File: config.mk
export PLATFORM = asap7
export DESIGN_NAME = pwm_multi_channel_gen
export DESIGN_NICKNAME = d
export VERILOG_FILES = /design/src/rtl/pwm_multi_channel_gen_pkg.sv /design/src/rtl/pwm_btn_debounce.sv /design/src/rtl/pwm_multi_channel_gen.sv
export SDC_FILE = /design/constraint.sdc
export NUM_CORES = 1
export LEC_CHECK = 0
export BUFFER_PORTS_ARGS = -buffer_cell BUFx4_ASAP7_75t_R
export CAP_MARGIN = 20
export CORE_MARGIN = 1.5
export CORE_UTILIZATION = 60
export CORNER = WC
export DETAILED_ROUTE_END_ITERATION = 12
export PLACE_DENSITY_LB_ADDON = 0.05
export SYNTH_ARGS = -nofsm -noshare
export SYNTH_HDL_FRONTEND = slang
export SYNTH_SLANG_ARGS = --single-unit
File: constraint.sdc
# times in ps, capacitances in fF
create_clock -name clk -period 1280 [get_ports clk]
set_input_delay 256 -clock clk [delete_from_list [all_inputs] [get_ports clk]]
set_output_delay 256 -clock clk [all_outputs]
set_load 1 [all_outputs]
File: src/rtl/pwm_multi_channel_gen_pkg.sv
// Shared constants, direction encoding and width helpers for the multi-channel PWM generator.
package pwm_multi_channel_gen_pkg;

  localparam int unsigned PWM_MODE_EDGE   = 0;
  localparam int unsigned PWM_MODE_CENTER = 1;

  // Direction of the shared period counter.
  typedef enum logic [0:0] {
    StUp,
    StDown
  } pwm_dir_e;

  // Ceiling log2, usable in constant expressions.
  function automatic int unsigned pwm_clog2(input int unsigned value);
    int unsigned width;
    width = 0;
    while ((32'd1 << width) < value) begin
      width++;
    end
    return width;
  endfunction

  // Channel-select width; never narrower than one bit.
  function automatic int unsigned pwm_sel_width(input int unsigned channels);
    return (channels > 1) ? pwm_clog2(channels) : 1;
  endfunction

endpackage

File: src/rtl/pwm_btn_debounce.sv
// Button conditioner: 2-FF synchroniser, stable-sample counter, one-cycle press pulse on the
// rising edge of the debounced level.
module pwm_btn_debounce
  import pwm_multi_channel_gen_pkg::*;
#(
  parameter int unsigned DEBOUNCE_CYCLES = 4
) (
  input  logic clk,
  input  logic rst_n,
  input  logic btn_raw,
  output logic press
);

  localparam int unsigned CW = pwm_clog2(DEBOUNCE_CYCLES + 1);
  localparam logic [CW-1:0] CntLast = CW'(DEBOUNCE_CYCLES - 1);
  localparam logic [CW-1:0] CntOne  = CW'(1);

  logic [1:0]    sync_q;
  logic          level_q, level_d;
  logic          press_q, press_d;
  logic [CW-1:0] stable_cnt_q, stable_cnt_d;

  // Bring the asynchronous button into the clock domain.
  always_ff @(posedge clk or negedge rst_n) begin
    if (!rst_n) begin
      sync_q <= 2'b00;
    end else begin
      sync_q <= {sync_q[0], btn_raw};
    end
  end

  // Count consecutive samples disagreeing with the accepted level; flip on the last one.
  always_comb begin
    level_d      = level_q;
    stable_cnt_d = '0;
    press_d      = 1'b0;
    if (sync_q[1] != level_q) begin
      if (stable_cnt_q == CntLast) begin
        level_d = sync_q[1];
        press_d = sync_q[1];
      end else begin
        stable_cnt_d = stable_cnt_q + CntOne;
      end
    end
  end

  // Debounce state and registered press pulse.
  always_ff @(posedge clk or negedge rst_n) begin
    if (!rst_n) begin
      level_q      <= 1'b0;
      stable_cnt_q <= '0;
      press_q      <= 1'b0;
    end else begin
      level_q      <= level_d;
      stable_cnt_q <= stable_cnt_d;
      press_q      <= press_d;
    end
  end

  assign press = press_q;

endmodule

File: src/rtl/pwm_multi_channel_gen.sv
// N-channel PWM generator: shared period counter (edge or centre aligned), per-channel
// shadow/active duty registers stepped by debounced buttons, registered compare outputs.
module pwm_multi_channel_gen
  import pwm_multi_channel_gen_pkg::*;
#(
  parameter int unsigned CHANNELS        = 4,
  parameter int unsigned PERIOD          = 10,
  parameter int unsigned DUTY_STEP       = 1,
  parameter int unsigned INIT_DUTY       = 5,
  parameter int unsigned DEBOUNCE_CYCLES = 4,
  parameter int unsigned CENTER_ALIGNED  = PWM_MODE_EDGE,
  localparam int unsigned DW = pwm_clog2(PERIOD + 1),
  localparam int unsigned SW = pwm_sel_width(CHANNELS)
) (
  input  logic                clk,
  input  logic                rst_n,
  input  logic                btn_increase,
  input  logic                btn_decrease,
  input  logic [SW-1:0]       ch_sel,
  output logic [CHANNELS-1:0] PWM_OUT,
  output logic [DW-1:0]       duty_rd,
  output logic                period_start
);

  localparam int unsigned CW  = pwm_clog2(PERIOD);
  localparam int unsigned DWX = DW + 1;
  localparam logic [CW-1:0]  CntMax   = CW'(PERIOD - 1);
  localparam logic [CW-1:0]  CntOne   = CW'(1);
  localparam logic [DWX-1:0] PeriodX  = DWX'(PERIOD);
  localparam logic [DWX-1:0] StepX    = DWX'(DUTY_STEP);
  localparam logic [DW-1:0]  InitDuty = DW'(INIT_DUTY);
  localparam bit             Centre   = (CENTER_ALIGNED == PWM_MODE_CENTER);

  logic [1:0]          rst_sync_q;
  logic                rst_int_n;
  logic                inc_press, dec_press;
  pwm_dir_e            dir_q, dir_d;
  logic [CW-1:0]       cnt_q, cnt_d;
  logic                boundary;
  logic [DW-1:0]       shadow_q [CHANNELS];
  logic [DW-1:0]       shadow_d [CHANNELS];
  logic [DW-1:0]       active_q [CHANNELS];
  logic [DW-1:0]       active_d [CHANNELS];
  logic [CHANNELS-1:0] pwm_q, pwm_d;
  logic                period_start_q;

  // Saturating duty step in DW+1 bits so the increment cannot wrap.
  function automatic logic [DW-1:0] step_duty(input logic [DW-1:0] duty, input logic up);
    logic [DWX-1:0] wide;
    wide = {1'b0, duty};
    if (up) begin
      wide = wide + StepX;
      if (wide > PeriodX) begin
        wide = PeriodX;
      end
    end else begin
      wide = (wide < StepX) ? '0 : wide - StepX;
    end
    return wide[DW-1:0];
  endfunction

  // Reset asserts asynchronously and releases synchronously to the rest of the block.
  always_ff @(posedge clk or negedge rst_n) begin
    if (!rst_n) begin
      rst_sync_q <= 2'b00;
    end else begin
      rst_sync_q <= {rst_sync_q[0], 1'b1};
    end
  end

  assign rst_int_n = rst_sync_q[1];

  pwm_btn_debounce #(
    .DEBOUNCE_CYCLES(DEBOUNCE_CYCLES)
  ) u_db_inc (
    .clk    (clk),
    .rst_n  (rst_int_n),
    .btn_raw(btn_increase),
    .press  (inc_press)
  );

  pwm_btn_debounce #(
    .DEBOUNCE_CYCLES(DEBOUNCE_CYCLES)
  ) u_db_dec (
    .clk    (clk),
    .rst_n  (rst_int_n),
    .btn_raw(btn_decrease),
    .press  (dec_press)
  );

  // Counter/direction state register.
  always_ff @(posedge clk or negedge rst_int_n) begin
    if (!rst_int_n) begin
      dir_q <= StUp;
      cnt_q <= '0;
    end else begin
      dir_q <= dir_d;
      cnt_q <= cnt_d;
    end
  end

  // Next count: sawtooth in edge mode, triangle turning at PERIOD-1 and 0 in centre mode.
  always_comb begin
    dir_d = dir_q;
    cnt_d = cnt_q;
    if (!Centre) begin
      dir_d = StUp;
      cnt_d = (cnt_q == CntMax) ? '0 : cnt_q + CntOne;
    end else begin
      unique case (dir_q)
        StUp: begin
          if (cnt_q == CntMax) begin
            cnt_d = cnt_q - CntOne;
            // With PERIOD=2 the turn lands straight back on 0, which always counts up.
            dir_d = (cnt_q == CntOne) ? StUp : StDown;
          end else begin
            cnt_d = cnt_q + CntOne;
          end
        end
        StDown: begin
          cnt_d = cnt_q - CntOne;
          if (cnt_q == CntOne) begin
            dir_d = StUp;
          end
        end
        default: begin
          dir_d = StUp;
          cnt_d = '0;
        end
      endcase
    end
  end

  // Period boundary: counter at 0 heading up.
  always_comb begin
    boundary = (cnt_q == '0) && (dir_q == StUp);
  end

  // Shadow update for the selected channel; out-of-range selects match no channel.
  always_comb begin
    for (int i = 0; i < CHANNELS; i++) begin
      shadow_d[i] = shadow_q[i];
      if ((ch_sel == SW'(i)) && (inc_press ^ dec_press)) begin
        shadow_d[i] = step_duty(shadow_q[i], inc_press);
      end
    end
  end

  // Active duties follow the shadows only at a boundary; the compare uses the new value there.
  always_comb begin
    for (int i = 0; i < CHANNELS; i++) begin
      active_d[i] = boundary ? shadow_q[i] : active_q[i];
      pwm_d[i]    = (DW'(cnt_q) < active_d[i]);
    end
  end

  // Duty registers, registered outputs and period pulse.
  always_ff @(posedge clk or negedge rst_int_n) begin
    if (!rst_int_n) begin
      for (int i = 0; i < CHANNELS; i++) begin
        shadow_q[i] <= InitDuty;
        active_q[i] <= InitDuty;
      end
      pwm_q          <= '0;
      period_start_q <= 1'b0;
    end else begin
      for (int i = 0; i < CHANNELS; i++) begin
        shadow_q[i] <= shadow_d[i];
        active_q[i] <= active_d[i];
      end
      pwm_q          <= pwm_d;
      period_start_q <= boundary;
    end
  end

  // Read-back of the selected channel's active duty.
  always_comb begin
    duty_rd = '0;
    for (int i = 0; i < CHANNELS; i++) begin
      if (ch_sel == SW'(i)) begin
        duty_rd = active_q[i];
      end
    end
  end

  assign PWM_OUT      = pwm_q;
  assign period_start = period_start_q;

endmodule

# After elaboration in Yosys (flattened, before gate mapping)
# Cells that the tools add are included.
[word_totals]
ff_bits = 57
input_bits = 6
out_inout_bits = 9
wordCells = 89
[classes]
addsub = 11
order_cmp = 12
n_eq_ne = 8
n_mux = 29
bitwise_logic = 1
n_reduce_logical = 8
[op_table]
columns = ["op", "count"]
rows = [
  ["$mux 4", 21],
  ["$add 4x1->5 const B", 4],
  ["$gt 5x4->1 const B", 4],
  ["$lt 4x1->1 const B", 4],
  ["$lt 4x4->1", 4],
  ["$sub 4x1->4 const B", 4],
  ["$mux 3", 4],
  ["$add 3x1->3 const B", 2],
  ["$eq 3x2->1 const B", 2],
  ["$add 4x1->4 const B", 1],
  ["$eq 2x2->1 const B", 2],
  ["$eq 4x4->1 const B", 1],
  ["$logic_and 1x1->1", 4],
  ["$logic_not 4->1", 1],
  ["$mux 1", 4],
  ["$reduce_and 2->1", 2],
  ["$eq 2x1->1 const B", 1],
  ["$logic_not 2->1", 1],
  ["$ne 1x1->1", 2],
  ["$xor 1x1->1", 1],
]

# Longest topological paths before layout
# Gate-level depths: netlist of the first run.
[logic_depth]
depth_word = 5
ltp_mapped = 10
ltp_nobuf = 7

# By module
# A second synthesis of the first run with hierarchy kept.
[unflattened]
hier_cells = 369
area_unflattened_um2 = 51.336
[by_module_without_submodules]
columns = ["module", "instances", "cells_each", "area_each_um2", "seq_area_each_um2"]
rows = [
  ["pwm_multi_channel_gen", 1, 323, 43.084, 16.300],
  ["pwm_btn_debounce", 2, 23, 4.126, 2.654],
]

# Worst setup path after synthesis of the first run
# No wires, ideal clock.
[synth_timing]
kind = "input to output"
start = "in ch_sel[0]"
end = "out duty_rd[0]"
t_arrival_ps = 442.6
required_ps = 1024.0
setup_slack_ps = 581.4
stages = 4
n_path_buf = 1
cell_sequence = "BUFx2 INVx1 OA211x2 AO21x1"
[synth_between]
elab_chain_cells = 5
word_cells_on_any_way = 8
classes_between = "eq/ne (3); mux (4); reduce/logical (1)"
[synth_lines]
columns = ["element", "line_no", "text"]
rows = [
  ["start, declared", "pwm_multi_channel_gen.sv:19", "input logic [SW-1:0] ch_sel,"],
  ["$logic_not 2->1", "pwm_multi_channel_gen.sv:180", "if (ch_sel == SW'(i)) begin"],
  ["$mux 4 (3 in series)", "pwm_multi_channel_gen.sv:180", ""],
  ["$mux 4 *", "pwm_multi_channel_gen.sv:180", ""],
  ["end, declared", "pwm_multi_channel_gen.sv:21", "output logic [DW-1:0] duty_rd,"],
]
# Every way passes the cells marked *; elsewhere a longest branch is shown, timed or not.

# Final worst setup path of the first run
[layout_timing]
start = "in ch_sel[0]"
end = "out duty_rd[1]"
# The elaborated chain is that of the path after synthesis.

==> results.md, run 1 <==
- Req. time, crit path: 1024 ps
- DRC viols: 0
- CTS Hold Bufs: 0
- Drt first pass iters: 2
- Slew @ Worst Pin: 212.0 ps
- Die area: 148.8 um2
- CTS Sinks: 57
- # H-tree levels: 3
- Num CTS Buffers: 9
- PwrDens: 2268 mW/mm2
- Synth unique cells: 37
- Worst-path clk slew: 43 ps
- R2R setup slack: about 690 ps
- Seq. cell area: 21.61 um2
- Dominant cells by area after synthesis: DFFASRHQNx1 43%, AND4x1 4.8%, AO21x1 4.3%, OA21x2 4.2%, INVx1 4.0%
- Worst vdd ir: 0.6432 mV
- Detail Route Antenna Nets: 0
- Crit Path Max Fanout: 10
- Worst skew pair latency: 92 ps
- Largest net degree at the start of global routing: 34
- Multi-input gate area: 24.39 um2
- Setup TNS: 0 ps
- Synthesized area: 50.75 um2
- Hold Vio Cnt, Final: 0
- Most frequent cell after synthesis: DFFASRHQNx1
- Placer Congestion: 0.5284
- Final worst-path cycle share: a little under 60%
- Synth top area share: 42.57%
- Vias post-DR: 3459
- Root buf cell: BUFx2
- Syn Area/Cell: 0.1418 um2
- Final setup fails: 0
- Startpoint Class: input pin
- DP HPWL: 627.3 um
- Top_reg_cell synth: DFFASRHQNx1
- Post-layout util: 68.56%
- Core Footprint: 81.79 um2
- Status: complete, no violations
- CTS tree: built
- Fillers: between 400 and 500
- Synthesized instance count: around 360
- Antenna diode count: 0
- I/O pins: 15
- IO Port Bufs: 14
- Kind of critical path: in -> out
- RSZ-0062 raised after global routing: false
- Leakage power: 601.7 nW
- Max Root-Sink Buffers: 2
- Gr ovfl total: 0
- #FFs+latches synth: 57
- Post-CTS setup buffer count: 0
- Tot GR Track Use: 7.342%
- Slew Limit Fails: 0
- Asr flop ratio synth: 100.0%
- # nets final: 422
- Initial core utilization: ~62%
- Fmax: roughly 1300 MHz
- Row count: 33
- CP arrival: 499 ps
- WL/cell: 1.776 um
- Max capacitance violation total: 0
- Die Ht: 12.20 um
- Rel. slew slack: 33.74%
- Area leader, netlist: DFFASRHQNx1
- Clock period minus worst slack: roughly 760 ps
- Synth top cells by count: 57 x DFFASRHQNx1, 46 x INVx1, 25 x AO21x1
- First-pass GRT wire length: approximately 1500 um
- Clock Skew: 8.789 ps
- Post-CTS resize count: 0
- Tot Pwr: 127.2 uW
- Worst min path class: reg -> reg
- Crit path capture type: output pin
- Sequential-to-total area share from yosys stat: 42.57%
- DRT iter0 DRCs: 125
- Vias in the first global route: 3111
- WL final: 863 um
- Die Wd: 12.20 um
- Area Growth Syn to Fin: 10.49%
- Vias/cell: 7.117
- Yosys warns: 1
- Share of cells above drive strength 1: between 20 and 30%
## cells by family after synthesis
group,Yosys count,synth area share [%]
AND/OR/NAND/NOR,104,19.85
AO/OA/AOI/OAI,103,22.98
flip-flops,57,42.57
adder cells (fa/ha/maj),8,2.068
other,1,0.08618
XOR/XNOR,10,3.160
buffers and inverters,75,9.279
## flip-flops by register name (all words and copies together) (netlist names)
signal	cells
shadow_q	16
active_q	16
u_db_inc.stable_cnt_q	3
u_db_dec.level_q	1
u_db_dec.sync_q	2
period_start	1
u_db_dec.stable_cnt_q	3
rst_sync_q	2
u_db_dec.press	1
u_db_inc.level_q	1
u_db_inc.sync_q	2
u_db_inc.press	1
cnt_q	4
PWM_OUT	4
## layout make-up
class / instances / share of cell area (%)
timing repair buffer: 17 / 2.938
clock buffer: 15 / 3.068
tap: 66 / 3.432
multi-input combinational: 225 / 43.50
sequential: 57 / 38.53
inverter: 48 / 4.004
tie: 58 / 4.524
## metal layers
metal  wire length, um  vias to the layer above  track usage [%]  share of wire [%]
M1                   -                     1299                -                  -
M2                 332                     1948            17.07                 38
M3                 442                      197            14.96                 51
M4                  76                       15            1.862                8.8
M5                  13                        0            1.862                1.5
M6                   0                        0                0                  0
M7                   0                        -                0                  0
## power by group
group / leakage (nW) / switching, mW / internal [mW] / total (mW)
Clock: 29.7 / 0.0141 / 0.0183 / 0.0325
Sequential: 134 / 0.0116 / 0.0443 / 0.0561
Combinational: 438 / 0.0162 / 0.0220 / 0.0386
## critical path, stage by stage
cell	delay, ps
BUFx4	39
INVx1	48
OA211x2	78
AO21x1	35
BUFx4	40
## layout by cell type, fill, tap and decap left out
cell and count:
AOI22x1 2, TIEHIx1 58, AND2x4 3, AND5x1 2
NAND3x1 1, AOI221x1 1, OAI21x1 7, INVx3 1
OA211x2 13, NOR2x1 9, BUFx10 4, AO21x1 25
INVx8 1, XOR2x2 5, AND4x1 24, AO33x2 1
AOI211x1 4, INVx1 45, BUFx4 14, NAND2x1 18
AO22x1 7, NAND3x2 1, AOI21x1 15, BUFx2 13
OR4x1 6, MAJx2 8, AO221x1 4, XNOR2x2 5
OR2x2 5, OR3x1 7, AND3x1 10, OR5x1 1
AND2x2 17, OA21x2 21, OA22x2 2, INVx2 1
DFFASRHQNx1 57, BUFx8 1, AO32x1 1
## final timing paths
check | startpoint | to | depth (start not counted)
min | rst_sync_q[0]$_DFF_PN0_ | rst_sync_q[1]$_DFF_PN0_ | 1
max in group asynchronous | rst_sync_q[1]$_DFF_PN0_ | active_q[0]$_DFF_PN1_ | 2
min reg2reg | rst_sync_q[0]$_DFF_PN0_ | rst_sync_q[1]$_DFF_PN0_ | 1
max reg2reg | cnt_q[2]$_DFF_PN0_ | PWM_OUT[3]$_DFF_PN0_ | 7
min in group asynchronous | rst_sync_q[1]$_DFF_PN0_ | u_db_inc.level_q$_DFFE_PN0P_ | 1
max | ch_sel[0] | duty_rd[1] | 5
## stage by stage
step	instances	hold slack, ps	worst slack, ps	cell area, um2
after global routing	486	73.64	516.6	56.07
after CTS	486	70.36	528.2	56.07
after detailed placement	471	69.83	528.0	54.35
final	486	70.25	524.7	56.07
after floorplan	415	67.23	581.4	53.25
after global placement	471	68.04	532.9	54.35
Note: power is estimated with default switching activity, not from simulation.
==> inputs of run 2 (changes only) <==
ABC_AREA = 1   (was not set)
clock period = 757 ps   (was 1280 ps; I/O delays follow)
==> run 2 against run 1 <==
Effect of this change:
- via count decreased by 1.9%
- hold slack got worse by 23 ps
- combinational power increased by 140%
==> results.md, run 2 <==
- CTS Sinks: 57 (unchanged)
- Status: complete, no violations
- Initial core utilization: 61.47% (-0.58 points)
- Top_reg_cell synth: DFFASRHQNx1
- Final setup fails: 0 (unchanged)
- CP arrival: 419 ps (-80 ps)
- Rel. slew slack: 36.48% (+2.7 points)
- Clock Skew: 8.681 ps (-0.1078 ps)
- R2R setup slack: 231 ps (-457 ps)
- Biggest regs: active_q (16), shadow_q (16)
- Largest net degree at the start of global routing: 41 (+21%)
- Synthesized instance count: 393 (+9.8%)
- Fmax: 1752 MHz
- Syn Area/Cell: 0.1334 um2 (-5.9%)
- Vias in the first global route: 3221 (+3.5%)
- Drt first pass iters: 3 (+1)
- WL/cell: 1.600 um (-9.9%)
- CTS tree: built
- Post-CTS resize count: 0 (unchanged)
- Detail Route Antenna Nets: 0 (unchanged)
- Crit-path max cell delay: 55 ps (-22 ps)
- WL final: 864 um (+0.12%)
- Die Ht: 12.35 um (+1.2%)
- Hold Vio Cnt, Final: 0 (unchanged)
- Clock period minus worst slack: 570.8 ps
- Minimum hold slack: 47.30 ps (-22.95 ps)
- Asr flop ratio synth: 100.0% (unchanged)
- Max Root-Sink Buffers: 2 (unchanged)
- Final worst-path cycle share: 75.40%
- DP HPWL: 671.7 um (+7.1%)
- PwrDens: 4016 mW/mm2 (+77%)
- Worst vdd ir: 1.056 mV (+64%)
- Worst-path clk slew: 43 ps (about the same)
- Tot GR Track Use: 7.456% (+0.11 points)
- Row count: 34 (+3.0%)
- Post-CTS setup buffer count: 0 (unchanged)
- Slew @ Worst Pin: 203.3 ps (-8.745 ps)
- Die area: 152.4 um2 (+2.5%)
- IO Port Bufs: 14 (unchanged)
- Critical path launch point: ch_sel[0]
- Kind of critical path: in -> out
- DRT iter0 DRCs: 67 (-46%)
- Crit path capture type: output pin
- Yosys warns: 1 (unchanged)
- Core Footprint: 85.26 um2 (+4.2%)
- Startpoint Class: input pin
- # H-tree levels: 3 (unchanged)
- Max capacitance violation total: 0 (unchanged)
- RSZ-0062 raised after global routing: false
- Vias/cell: 6.287 (-12%)
- Area leader, netlist: DFFASRHQNx1
- Slew Limit Fails: 0 (unchanged)
- DRC viols: 0 (unchanged)
- Placer Congestion: 0.5429 (+2.7%)
- Reg2reg end: PWM_OUT[1]$_DFF_PN0_
- First-pass GRT wire length: 1496 um (+2.3%)
- Leakage power: 570.2 nW (-5.2%)
- Most common cell after layout, fill and taps aside: NAND2x1
- Vias post-DR: 3395 (-1.9%)
- Area Growth Syn to Fin: 12.71%
- Gr ovfl total: 0 (unchanged)
- Root buf cell: BUFx2
- Worst min path class: in -> async
- I/O pins: 15 (unchanged)
- Worst skew pair latency: 90 ps (-2 ps)
- Commonest non-fill, non-tap cells in the layout: 66 x NAND2x1, 65 x INVx1, 58 x TIEHIx1
- Synth unique cells: 27 (-27%)
- Crit Path Max Fanout: 5 (-5)
- Reg-to-reg critical path startpoint: cnt_q[2]$_DFF_PN0_
- # nets final: 474 (+12%)
- Synthesized area: 52.42 um2 (+3.3%)
- CP Cell Sequence: BUFx4 -> INVx1 -> NAND2x1 -> OA22x2 -> OA21x2 -> OAI21x1 -> BUFx4
- Critical path's slowest cell: NAND2x1
- Antenna diode count: 0 (unchanged)
- Share of cells above drive strength 1: 15.89% (-12 points)
- Sequential-to-total area share from yosys stat: 41.22% (-1.4 points)
- #FFs+latches synth: 57 (unchanged)
- CP dominant cell by count: BUFx4
- Setup TNS: 0 ps (unchanged)
- Dominant cells by area after synthesis: DFFASRHQNx1 41%, NAND2x1 11%, OAI21x1 8.5%, AOI21x1 5.6%, INVx1 5.5%
- Synth top cells by count: 66 x INVx1, 66 x NAND2x1, 57 x DFFASRHQNx1
- Worst r2r path cells: 6 (-1)
- Die Wd: 12.35 um (+1.2%)
- CTS Hold Bufs: 0 (unchanged)
- Num CTS Buffers: 9 (unchanged)
- Req. time, crit path: 606 ps (-418 ps)
- Synth top area share: 41.22% (-1.4 points)
run 2: power breakdown:
part           leakage (nW)  total [mW]  switching (mW)  internal, mW
Sequential              129      0.0942          0.0168        0.0773
Clock                  27.0      0.0521          0.0242        0.0279
Combinational           415      0.0910          0.0506        0.0400
run 2: per-layer routing:
layer  track usage (%)  share of wire (%)  wire, um  up-vias
M1                   -                  -         -     1347
M2               16.80                 38       330     1884
M3               15.75                 53       460      148
M4               1.580                6.5        56       16
M5               2.033                2.0        17        0
M6                   0                  0         0        0
M7                   0                  0         0        -
run 2: cell type report:
cell class | count | area (um2)
Multi-Input combinational cell | 258 | 26.71
Tie cell | 58 | 2.537
Timing Repair Buffer | 15 | 1.502
Inverter | 69 | 3.106
Tap cell | 68 | 1.983
Clock buffer | 14 | 1.560
Sequential cell | 57 | 21.61
Clock inverter | 1 | 0.07290
Fill cell | 482 | 26.19
run 2: how the worst max path moves through the flow:
stage                                 end  depth (start not counted)  slack [ps]
floorplan           active_q[0]$_DFF_PN1_                          1         289
global placement               duty_rd[2]                          7         196
detailed placement             duty_rd[2]                          7         190
CTS                            duty_rd[2]                          7         190
global route                   duty_rd[2]                          7         181
finish                         duty_rd[2]                          7         186
run 2: metrics by stage:
| step | power, mW | cells | setup slack, ps | utilization (%) | instance area [um2] |
|---|---|---|---|---|---|
| floorplan | 0.1743 | 450 | 289.4 | - | 54.91 |
| detailed placement | 0.1869 | 525 | 190.5 | 67.37 | 57.45 |
| CTS | 0.2383 | 540 | 190.4 | 69.29 | 59.08 |
| global route | 0.2473 | 540 | 181.1 | 69.29 | 59.08 |
| global placement | 0.1851 | 525 | 196.1 | 67.37 | 57.45 |
| finish | 0.2373 | 540 | 186.2 | 69.29 | 59.08 |
run 2: logic make-up (layout without fill, tap and decap cells):
group,count (synthesis),in the layout,synth area share (%)
XOR/XNOR,4,4,1.224
flip-flops,57,57,41.22
AND/OR/NAND/NOR,144,144,26.51
buffers and inverters,77,99,7.733
AO/OA/AOI/OAI,110,110,23.23
other,1,58,0.08345
run 2: worst max-delay path, delay by kind of cell:
kind	cells	cell delay, ps
AOI/OAI and AO/OA	3	104
buffers and inverters	3	108
and+or+nand+nor	1	55
==> inputs of run 3 (changes only) <==
CORE_UTILIZATION = 56   (was 60)
clock period = 510 ps   (was 757 ps; I/O delays follow)
==> run 3 against run 2 <==
Effect of this change:
- setup slack got worse by 130 ps
- sequential share of layout area fell by 0.22 points
- via count rose by 0.32%
- routed wire length rose by 2.2%
- final area rose by 0.62%
- largest power group unchanged
- highest routed layer unchanged
==> results.md, run 3 (synthesis results as in run 2) <==
- Status: complete, no violations
- Root buf cell: BUFx2
- Drt first pass iters: 2 (-1)
- Setup TNS: 0 ps (unchanged)
- Wire length on M2: 354 um (+7.3%)
- Most common cell after layout, fill and taps aside: NAND2x1
- Reg2reg end: PWM_OUT[0]$_DFF_PN0_
- IO Port Bufs: 14 (unchanged)
- CTS tree: built
- DRC viols: 0 (unchanged)
- Post-CTS setup buffer count: 0 (unchanged)
- Slew Limit Fails: 0 (unchanged)
- Vias/cell: 6.181 (-1.7%)
- Leakage power: 575.2 nW (+0.88%)
- Num CTS Buffers: 9 (unchanged)
- # H-tree levels: 3 (unchanged)
- Final Cell Area: 59.44 um2 (+0.62%)
- RSZ-0062 raised after global routing: false
- Tot GR Track Use: 7.071% (-0.38 points)
- Rel. slew slack: 27.29% (-9.2 points)
- Worst-path clk slew: 58 ps (+14 ps)
- Combinational group share of total power: 39.8% (+1.5 points)
- Die Ht: 12.67 um (+2.7%)
- Area Growth Syn to Fin: 13.41%
- M3 wire length: 463 um (+0.65%)
- Fmax: 2195 MHz
- Worst vdd ir: 1.873 mV (+77%)
- Largest net degree at the start of global routing: 45 (+9.8%)
- I/O pins: 15 (unchanged)
- Hold Vio Cnt, Final: 0 (unchanged)
- Slew @ Worst Pin: 232.7 ps (+29.39 ps)
- Share of cells above drive strength 1: 17.46% (+1.6 points)
- DP HPWL: 690.1 um (+2.7%)
- Die Wd: 12.67 um (+2.7%)
- PwrDens: 5740 mW/mm2 (+43%)
- Placer Congestion: 0.5532 (+1.9%)
- WL M4: 50 um (-11%)
- Initial core utilization: 57.70% (-3.8 points)
- Commonest non-fill, non-tap cells in the layout: 66 x NAND2x1, 65 x INVx1, 58 x TIEHIx1
- Biggest regs: active_q (16), shadow_q (16)
- Kind of critical path: reg -> out
- Clk pwr share: 19.4% (-2.5 points)
- Placed cells: 534 (+1.7%)
- Reg-to-reg critical path startpoint: cnt_q[0]$_DFF_PN0_
- Crit path capture type: output pin
- Antenna diode count: 0 (unchanged)
- Row count: 35 (+2.9%)
- Core Footprint: 90.83 um2 (+6.5%)
- Post-DP Area: 58.03 um2 (+1.0%)
- Vias in the first global route: 3278 (+1.8%)
- Worst min path class: in -> async
- DRT iter0 DRCs: 125 (+87%)
- Req. time, crit path: 408 ps (-198 ps)
- Gr ovfl total: 0 (unchanged)
- # nets final: 482 (+1.7%)
- Worst skew pair latency: 96 ps (+6 ps)
- Die area: 160.6 um2 (+5.4%)
- Minimum hold slack: 14.14 ps (-33.16 ps)
- Vias post-DR: 3406 (+0.32%)
- WL/cell: 1.603 um (+0.16%)
- Final setup fails: 0 (unchanged)
- Max Root-Sink Buffers: 2 (unchanged)
- Non-Filler Instances: 551 (+2.0%)
- Max capacitance violation total: 0 (unchanged)
- Clock Skew: 11.41 ps (+2.732 ps)
- Seq pwr share: 40.8% (+1.1 points)
- P_int: 198.2 uW (+37%)
- Sw Ratio: 41.76% (+3.2 points)
- CP arrival: 354 ps (-66 ps)
- Worst r2r path cells: 6 (unchanged)
- CTS Sinks: 57 (unchanged)
- Reported net switching power: 142.5 uW (+56%)
- Detail Route Antenna Nets: 0 (unchanged)
- First-pass GRT wire length: 1503 um (+0.47%)
- Crit Path Max Fanout: 3 (-2)
- Startpoint Class: register
- WL final: 883 um (+2.2%)
- Clock period minus worst slack: 455.6 ps
- R2R setup slack: 85 ps (-146 ps)
- Final worst-path cycle share: 89.34%
-- run 3: layout make-up --
type                       count  area (um2)
sequential                    57       21.61
tap                           70       2.041
clock buffer                  10      0.8311
inverter                      69       3.106
fill                         526       31.39
tie                           58       2.537
timing repair buffer          23       2.100
clock inverter                 6      0.5103
multi-input combinational    258       26.71
-- run 3: power groups by stage --
stage	Clock (mW)	Sequential [mW]	Combinational [mW]
floorplan	0	0.138	0.120
global placement	0	0.142	0.134
detailed placement	0	0.142	0.135
CTS	0.0674	0.139	0.136
global route	0.0715	0.142	0.144
finish	0.0663	0.139	0.136
-- run 3: worst max path at each step --
stage / from / endpoint / slack, ps / cells after the start
after floorplan: rst_sync_q[1]$_DFF_PN0_ / active_q[0]$_DFF_PN1_ / 42 / 1
after global placement: ch_sel[1] / duty_rd[0] / 80 / 6
after detailed placement: ch_sel[1] / duty_rd[0] / 76 / 6
after CTS: active_q[2]$_DFF_PN1_ / duty_rd[2] / 51 / 4
after global routing: active_q[11]$_DFF_PN0_ / duty_rd[3] / 36 / 4
final: active_q[2]$_DFF_PN1_ / duty_rd[2] / 54 / 4
-- run 3: timing repair --
item | 4_1_cts | 5_1_grt
hold buffers | 1 | 0
resized for setup | 0 | 0
hold endpoints to repair | 2 | 0
-- run 3: per-layer routing --
metal  up-vias  part of all wire (%)  GRT usage (%)
M7           -                     0              0
M3         112                    52          14.93
M2        1913                    40          16.12
M5           0                   1.6          1.859
M1        1364                     -              -
M4          17                   5.7          1.393
M6           0                     0              0
-- run 3: worst max-delay path: stages, from the launching register on --
cell         delay [ps]
DFFASRHQNx1         122
OA22x2               50
OA21x2               28
OAI21x1              14
BUFx4                43
-- run 3: stage by stage --
stage	total power [mW]	util [%]	setup slack, ps
CTS	0.3429	65.44	50.78
finish	0.3412	65.44	54.36
detailed placement	0.2775	63.88	76.23
global route	0.3568	65.44	36.32
floorplan	0.2584	-	42.41
global placement	0.2758	63.88	79.79
